## config.mk

```make
export PLATFORM = ihp-sg13g2
export DESIGN_NAME = fft_power_flat
export DESIGN_NICKNAME = d
export VERILOG_FILES = /design/src/rtl/analysis_pkg.sv /design/src/rtl/axis_if.sv /design/src/rtl/cmag_sq.sv /design/src/rtl/fft_power.sv /design/src/flat_wrapper.sv
export SDC_FILE = /design/constraint.sdc
export NUM_CORES = 2
export LEC_CHECK = 0
export BUFFER_PORTS_ARGS = -buffer_cell sg13g2_buf_2
export CAP_MARGIN = 20
export CORE_MARGIN = 20
export CORE_UTILIZATION = 40
export DETAILED_ROUTE_END_ITERATION = 8
export GPL_TIMING_DRIVEN = 0
export PLACE_DENSITY = 0.65
export RECOVER_POWER = 100
export SLEW_MARGIN = 25
export SYNTH_ARGS = -nofsm -noshare
export SYNTH_HDL_FRONTEND = slang
export SYNTH_SLANG_ARGS = --single-unit
```

## constraint.sdc

```tcl
create_clock -name clk -period 6.2 [get_ports clk]
set_clock_uncertainty 0.1 [all_clocks]
set_input_delay 1.24 -clock clk [delete_from_list [all_inputs] [get_ports clk]]
set_output_delay 1.24 -clock clk [all_outputs]
set_load 0.05 [all_outputs]
```

## src/rtl/analysis_pkg.sv

```systemverilog
// Shared constants and types for the spectral analysis chain.
package analysis_pkg;
    localparam int unsigned NFFT         = 1024;
    localparam int unsigned FFT_SAMPLE_W = 24;
    localparam int unsigned BIN_W        = $clog2(NFFT);

    typedef logic [BIN_W-1:0] bin_t;

    // Matches the FFT output word: im in the upper half, re in the lower half.
    typedef struct packed {
        logic signed [FFT_SAMPLE_W-1:0] im;
        logic signed [FFT_SAMPLE_W-1:0] re;
    } cplx_t;
endpackage

```

## src/rtl/axis_if.sv

```systemverilog
// Minimal AXI-stream style valid/ready/data bundle.
interface Axis_If #(
    parameter int unsigned W = 8
);
    logic         valid;
    logic         ready;
    logic [W-1:0] data;

    modport Master (output valid, output data, input ready);
    modport Slave  (input valid, input data, output ready);
endinterface

```

## src/rtl/cmag_sq.sv

```systemverilog
// Two-stage signed re^2 + im^2 with clock enable, right shift and saturation.
module cmag_sq #(
    parameter int unsigned IN_W  = 24,
    parameter int unsigned OUT_W = 32,
    parameter int unsigned SHIFT = 16
) (
    input  logic                   clk,
    input  logic                   reset,
    input  logic                   en,
    input  logic signed [IN_W-1:0] re,
    input  logic signed [IN_W-1:0] im,
    output logic [OUT_W-1:0]       power
);
    localparam int unsigned SW = 2 * IN_W;
    localparam int unsigned WW = (SW > OUT_W) ? SW : OUT_W;

    // Squares are non-negative and below 2^(2*IN_W-1), so the sign bit is dropped.
    logic [SW-2:0]    rr;
    logic [SW-2:0]    ii;
    logic [SW-1:0]    sum;
    logic [WW-1:0]    shifted;
    logic [OUT_W-1:0] power_n;

    always_comb begin
        sum     = {1'b0, rr} + {1'b0, ii};
        shifted = WW'(sum) >> SHIFT;
        power_n = (shifted > WW'({OUT_W{1'b1}})) ? '1 : shifted[OUT_W-1:0];
    end

    always_ff @(posedge clk) begin
        if (reset) begin
            rr    <= '0;
            ii    <= '0;
            power <= '0;
        end else if (en) begin
            rr    <= (SW-1)'(re * re);
            ii    <= (SW-1)'(im * im);
            power <= power_n;
        end
    end
endmodule

```

## src/rtl/fft_power.sv

```systemverilog
// Per-bin power of the FFT spectrum with half-spectrum drop and backpressure.
// Optional peak tracker enabled by defining FFT_POWER_PEAK_EN.
module fft_power #(
    parameter int unsigned NFFT          = analysis_pkg::NFFT,
    parameter int unsigned IN_W          = analysis_pkg::FFT_SAMPLE_W,
    parameter int unsigned OUT_W         = 32,
    parameter int unsigned SHIFT         = 16,
    parameter int unsigned HALF_SPECTRUM = 1
) (
    input  logic                     clk,
    input  logic                     reset,
    Axis_If.Slave                    din,
    Axis_If.Master                   dout,
    output logic [$clog2(NFFT)-1:0]  dout_bin,
    output logic                     dout_last
`ifdef FFT_POWER_PEAK_EN
    ,
    output logic [$clog2(NFFT)-1:0]  peak_bin,
    output logic [OUT_W-1:0]         peak_power,
    output logic                     peak_valid
`endif
);
    localparam int unsigned BW = $clog2(NFFT);
    localparam logic [BW-1:0] LAST_BIN = (HALF_SPECTRUM != 0) ? BW'(NFFT/2 - 1) : BW'(NFFT - 1);

    logic                   en;
    logic                   keep;
    logic [BW-1:0]          cnt;
    logic signed [IN_W-1:0] re1;
    logic signed [IN_W-1:0] im1;
    logic                   v1, v2, v3;
    logic [BW-1:0]          bin1, bin2, bin3;
    logic                   last1, last2, last3;
    logic [OUT_W-1:0]       power;

    assign en        = !v3 || dout.ready;
    assign keep      = (HALF_SPECTRUM == 0) || !cnt[BW-1];
    assign din.ready = en;

    // Upper-half bins are still consumed; only their valid bit is suppressed.
    always_ff @(posedge clk) begin
        if (reset) begin
            cnt   <= '0;
            re1   <= '0;
            im1   <= '0;
            v1    <= 1'b0;
            v2    <= 1'b0;
            v3    <= 1'b0;
            bin1  <= '0;
            bin2  <= '0;
            bin3  <= '0;
            last1 <= 1'b0;
            last2 <= 1'b0;
            last3 <= 1'b0;
        end else if (en) begin
            if (din.valid) begin
                cnt <= cnt + 1'b1;
            end
            v1    <= din.valid && keep;
            re1   <= din.data[IN_W-1:0];
            im1   <= din.data[2*IN_W-1:IN_W];
            bin1  <= cnt;
            last1 <= (cnt == LAST_BIN);
            v2    <= v1;
            bin2  <= bin1;
            last2 <= last1;
            v3    <= v2;
            bin3  <= bin2;
            last3 <= last2;
        end
    end

    cmag_sq #(
        .IN_W  (IN_W),
        .OUT_W (OUT_W),
        .SHIFT (SHIFT)
    ) u_cmag_sq (
        .clk   (clk),
        .reset (reset),
        .en    (en),
        .re    (re1),
        .im    (im1),
        .power (power)
    );

    assign dout.valid = v3;
    assign dout.data  = power;
    assign dout_bin   = bin3;
    assign dout_last  = last3;

`ifdef FFT_POWER_PEAK_EN
    logic [OUT_W-1:0] trk_power;
    logic [BW-1:0]    trk_bin;
    logic             trk_any;
    logic             take;
    logic [OUT_W-1:0] cand_power;
    logic [BW-1:0]    cand_bin;

    // Strict compare on ascending bins keeps the lowest bin on ties; DC never qualifies.
    always_comb begin
        take       = (bin3 != '0) && (!trk_any || (power > trk_power));
        cand_power = take ? power : trk_power;
        cand_bin   = take ? bin3  : trk_bin;
    end

    always_ff @(posedge clk) begin
        if (reset) begin
            trk_power  <= '0;
            trk_bin    <= '0;
            trk_any    <= 1'b0;
            peak_bin   <= '0;
            peak_power <= '0;
            peak_valid <= 1'b0;
        end else begin
            peak_valid <= 1'b0;
            if (v3 && dout.ready) begin
                if (last3) begin
                    peak_power <= cand_power;
                    peak_bin   <= cand_bin;
                    peak_valid <= 1'b1;
                    trk_power  <= '0;
                    trk_bin    <= '0;
                    trk_any    <= 1'b0;
                end else if (take) begin
                    trk_power <= power;
                    trk_bin   <= bin3;
                    trk_any   <= 1'b1;
                end
            end
        end
    end
`endif
endmodule

```

## src/flat_wrapper.sv

```systemverilog
// flat-port wrapper written by rule: the top's interface ports become plain ports
module fft_power_flat import analysis_pkg::*;
#(
    parameter int unsigned NFFT          = analysis_pkg::NFFT,
    parameter int unsigned IN_W          = analysis_pkg::FFT_SAMPLE_W,
    parameter int unsigned OUT_W         = 32,
    parameter int unsigned SHIFT         = 16,
    parameter int unsigned HALF_SPECTRUM = 1
)
  (clk, reset, dout_bin, dout_last, din_valid, din_data, din_ready, dout_valid, dout_data, dout_ready);
  Axis_If #(.W(48)) din_i ();
  Axis_If #(.W(32)) dout_i ();
  input  logic clk;
  input  logic reset;
  output logic [$clog2(NFFT)-1:0] dout_bin;
  output logic dout_last;
  input wire logic [$bits(din_i.valid)-1:0] din_valid;
  input wire logic [$bits(din_i.data)-1:0] din_data;
  output wire logic [$bits(din_i.ready)-1:0] din_ready;
  output wire logic [$bits(dout_i.valid)-1:0] dout_valid;
  output wire logic [$bits(dout_i.data)-1:0] dout_data;
  input wire logic [$bits(dout_i.ready)-1:0] dout_ready;
  assign din_i.valid = din_valid;
  assign din_i.data = din_data;
  assign din_ready = din_i.ready;
  assign dout_valid = dout_i.valid;
  assign dout_data = dout_i.data;
  assign dout_i.ready = dout_ready;
  fft_power #(.NFFT(NFFT), .IN_W(IN_W), .OUT_W(OUT_W), .SHIFT(SHIFT), .HALF_SPECTRUM(HALF_SPECTRUM)) u_core (.clk(clk), .reset(reset), .din(din_i), .dout(dout_i), .dout_bin(dout_bin), .dout_last(dout_last));
endmodule
```

Word level (Yosys, flattened, before mapping)
Cells that the tools add are included.

operators by class
  add/sub/neg operators = 2
  reductions and logical operators = 5
  multiply operators = 2
  mux-type cells = 1
  eq/ne operators = 1
  order comparisons = 1

operator list
  cell                     number
  $mul A24 B24 Y47         2
  $add A47 B47 Y48         1
  $gt A32 B32 Y1 const B   1
  $mux W32                 1
  $add A10 B1 Y10 const B  1
  $eq A10 B9 Y1 const B    1
  $logic_not A1 Y1         2
  $reduce_and A2 Y1        1
  $logic_and A1 B1 Y1      1
  $logic_or A1 B1 Y1       1

word-level totals
  register bits = 220

Depth between registers and ports, before layout
  depth in word-level cells = 3
  mapped depth = 42
  mapped depth without buffers = 29

Modules after synthesis
Synthesis repeated with hierarchy kept, for this count alone.

second synthesis, totals
  cell total of the unflattened synthesis = 12015
  area, all modules = 130861.6 um^2

modules (own cells, without submodules)
  module     cells each  instances  area an instance (um^2)  seq. area each (um^2)
  cmag_sq    11598       1          123582.2                 5976.6
  fft_power  417         1          7279.4                   4604.9

Worst setup path after synthesis
No wires, ideal clock.

  path kind = register to register
  start point = reg u_core.im1[3]
  end point = reg u_core.u_cmag_sq.ii[46]
  slack = 1.823 ns
  stages on the path, launching flop included = 39
  arrival time = 4.154 ns
  setup time = 0.122 ns
  path buffers = 10
  required time = 5.978 ns
  cell sequence = dfrbpq_1 buf_8 buf_16 buf_16 nand2_1 xnor2_1 xnor2_1 xnor2_1 buf_1 mux2_1 mux2_1 buf_1 xnor2_1 mux2_1 xnor2_1 xnor2_1 xor2_1 xnor2_1 [3 not listed] a21oi_1 o21ai_1 buf_4 a221oi_1 buf_4 o21ai_1 a22oi_1 buf_2 o21ai_1 a22oi_1 o21ai_1 buf_4 a21o_1 a22oi_1 o21ai_1 xnor2_1 nand2_1 a21oi_1

on the way
  cells in the longest elaborated chain, start to end = 1

RTL lines
  what                      line             source
  start: declaration        fft_power.sv:30  logic signed [IN_W-1:0] im1;
  start signal: assignment  fft_power.sv:61  im1 <= din.data[2*IN_W-1:IN_W];
  $mul A24 B24 Y47          cmag_sq.sv:37    ii <= (SW-1)'(im * im);
  end signal: assignment    cmag_sq.sv:37
  end: declaration          cmag_sq.sv:19    logic [SW-2:0] ii;

No other way between the ends.
A chain may end at the register's enable or synchronous reset.

Worst setup path after layout
  start point = reg u_core.im1[14]
  end point = reg u_core.u_cmag_sq.ii[46]

The elaborated chain is that of the path after synthesis.

==> results.md <==
- Slew Limit Headroom: 0.793
- Share of post-route cells with drive strength above 1: 0.0977
- Via count: around 83000
- Mapped cell area: roughly 130000 um^2
- Initial DRC count: ~7600
- Max VDD drop: between 7 and 8 mV
- Clock Tree Root: buf_16
- N_taps: 0
- Worst hold path class: reg2reg
- CTS Hold Bufs: 0
- Seq/Total Area, Yosys: 0.0833
- CTS tree: built
- Period Utilization, post-route: 0.948
- Critical Path Start Type: flop
- GRT overflow: 0
- Vias in the first global route: 76297
- First-pass GRT wire length: about 570 mm
- Post-synthesis register bit count: around 220
- Fillers: 20635
- Clock Sinks: roughly 220
- Metal3 wire length: roughly 170 mm
- Die H: about 600 um
- Routed Wire Length: roughly 400 mm
- Initial Util: 0.403
- Residual DRC: 0
- Leak: 11600 nW
- Crit Path Max Fanout: 8
- MaxCap Viol Count: 0
- Setup violations, final: 0
- Most frequent cells in the layout: 1564 x nand2_1, 1529 x xnor2_1, 1409 x buf_1, 1111 x o21ai_1, 954 x nor2_1
- Critical path type: reg2reg
- Max Fclk: 170 MHz
- CTS Buf Count: 33
- Placed wire-length estimate: between 300 and 400 mm
- Post-DR wirelength/cell: between 30 and 40 um
- Fin Hold WS: between 0.15 and 0.2 ns
- Data arrival, critical path: ~5.9 ns
- Die X: ~600 um
- RePlAce Congestion: 0.609
- Worst-Margin Slew: 0.520 ns
- Later-pin clock latency in the skew report: around 0.3 ns
- Status: complete, but fails checks
- Area after DPL: between 100000 and 150000 um^2
- Core ar.: approximately 310000 um^2
- Post-synth top flop: dfrbpq_1
- Final Cell Area: around 140000 um^2
- Critical path capture point type: flop
- CP top delay family: buffers and inverters
- Critical path's slowest cell: a221oi_1
- Reg clk slew, reported paths: about 0.03 ns
- Cell repeated most along the worst path: buf_4
- Nets: around 13000
- Failing checks: fanout limit
- Final hold vios: 0
- Synthesized area per cell: approximately 11 um^2
- Setup ws final: 0.324 ns
- Routed Metal2 length: ~170 mm
- FP Rows: roughly 150
- Cell count after synthesis: between 10000 and 15000
- H-tree levels: 2
- Routed wl Metal4: between 50 and 60 mm
- Power density over the cells: 95.2 nW/um^2
- Pins over their fanout limit: 1
- Initial antenna violation count: 4
- Largest net degree at the start of global routing: 9
- Pre-CTS WS: -1.92 ns
- Worst EP required: 6.23 ns
- Layout Area Growth over Synthesis: 9.30%
- Distinct cell type count after synthesis: 43
- Synth warnings: 1
- Pins Over Slew Limit: 0
- Routed Antenna Nets: 0
- Final min period: between 5 and 6 ns
- Number of vias per cell: around 6.6
- Clk buf depth: 3
- Commonest non-fill, non-tap cell in the layout: nand2_1
- CP peak stage delay: between 0.2 and 0.25 ns
- Bufs and invs on worst path: 19
- Die ar.: 364000 um^2
- Total GRT Usage: 0.135
- I/O Pins: 97
- Drt first pass iters: 6
- Number of I/O port buffers: 94
- Total power: 0.0132 W
## tightest hold or removal path, cell delays in order (launching register included)
cell and delay [ns]:
dfrbpq_1 0.17, nand2_1 0.03, a21oi_1 0.05
## cell usage after synthesis (6+ instances only)
cell type / instances / area (um^2)
a21o_1: 309 / 3920
a21oi_1: 895 / 8120
a21oi_2: 16 / 232
a221oi_1: 145 / 2100
a22oi_1: 264 / 2860
and2_1: 308 / 2790
and3_1: 63 / 800
and4_1: 30 / 435
buf_1: 956 / 6940
buf_16: 40 / 1810
buf_2: 277 / 2510
buf_4: 150 / 2180
buf_8: 124 / 2920
dfrbpq_1: 216 / 10600
inv_1: 281 / 1530
mux2_1: 155 / 2810
nand2_1: 1589 / 11500
nand2_2: 32 / 348
nand2b_1: 224 / 2030
nand3_1: 243 / 2200
nand3b_1: 48 / 610
nand4_1: 184 / 2000
nor2_1: 973 / 7060
nor2_2: 8 / 87.1
nor2b_1: 163 / 1480
nor3_1: 196 / 1780
nor4_1: 55 / 599
nor4_2: 8 / 174
o21ai_1: 1111 / 10100
or2_1: 181 / 1640
or2_2: 6 / 65.3
or3_1: 62 / 787
or4_1: 19 / 276
xnor2_1: 1529 / 22200
xor2_1: 641 / 9300
## through the flow
stage / std cells / utilization / setup TNS, ns
6_report: 12646 / 0.441 / 0
5_1_grt: 12644 / 0.441 / -0.107
4_1_cts: 12441 / 0.432 / 0
3_5_place_dp: 12342 / 0.423 / -39.39
3_3_place_gp: 11827 / 0.411 / 0
2_1_floorplan: 11733 / - / 0
## cell type report
cell class / instances / area, um^2 / area share
antenna: 2 / 10.9 / 0.0000784
buffer: 1545 / 16400 / 0.118
clock buffer: 34 / 1520 / 0.0109
clock inverter: 2 / 16.3 / 0.000118
inverter: 289 / 1610 / 0.0116
multi-input combinational: 9465 / 99000 / 0.713
sequential: 216 / 10600 / 0.0762
tie: 216 / 1570 / 0.0113
timing repair buffer: 877 / 8140 / 0.0586
## flip-flops by register name, summed over array words and instances (netlist names)
signal and count:
u_core.re1 24, u_core.dout_last 1, u_core.u_cmag_sq.power 32, u_core.bin1 10, u_core.u_cmag_sq.rr 45, u_core.im1 24
u_core.dout.valid 1, u_core.last2 1, u_core.u_cmag_sq.ii 45, u_core.cnt 10, u_core.v2 1, u_core.last1 1
u_core.v1 1, u_core.bin2 10, u_core.dout_bin 10
## power breakdown
group / switching [W] / total, W / internal (W)
Combinational: 0.00542 / 0.00950 / 0.00408
Clock: 0.000520 / 0.00132 / 0.000789
Sequential: 0.0000861 / 0.00240 / 0.00231
Total: 0.00603 / 0.0132 / 0.00719
## layer usage
layer,part of all wire,global-route usage
Metal2,0.43,0.305
Metal3,0.42,0.210
Metal4,0.14,0.0312
Metal5,0.019,0.00508
## cells by family (layout without fill, tap and decap cells)
logic type | count (synthesis) | in the layout | share of synthesized area
compound gates | 2740 | 2740 | 0.215
xor+xnor | 2170 | 2170 | 0.248
buf+inv | 1836 | 2747 | 0.141
flops | 216 | 216 | 0.0833
mux | 158 | 158 | 0.0227
other cells | 1 | 218 | 0.0000571
simple gates | 4397 | 4397 | 0.289
## what timing repair did
item                                    CTS  global route
endpoints found under the setup margin   51            26
resized for setup                       226           378
cloned                                    0             0
pin swaps                                66           236
setup buffers                            63           205
## worst paths after layout
path | start | endpoint | slack, ns | cells after the start
setup / recovery | u_core.im1[14] | u_core.u_cmag_sq.ii[46] | 0.32 | 44
hold / removal | u_core.dout_bin[1] | u_core.dout_bin[1] | 0.19 | 2
setup reg to reg | u_core.im1[14] | u_core.u_cmag_sq.ii[46] | 0.32 | 44
hold reg to reg | u_core.dout_bin[1] | u_core.dout_bin[1] | 0.19 | 2
No activity file was read; power rests on OpenSTA's default activity.
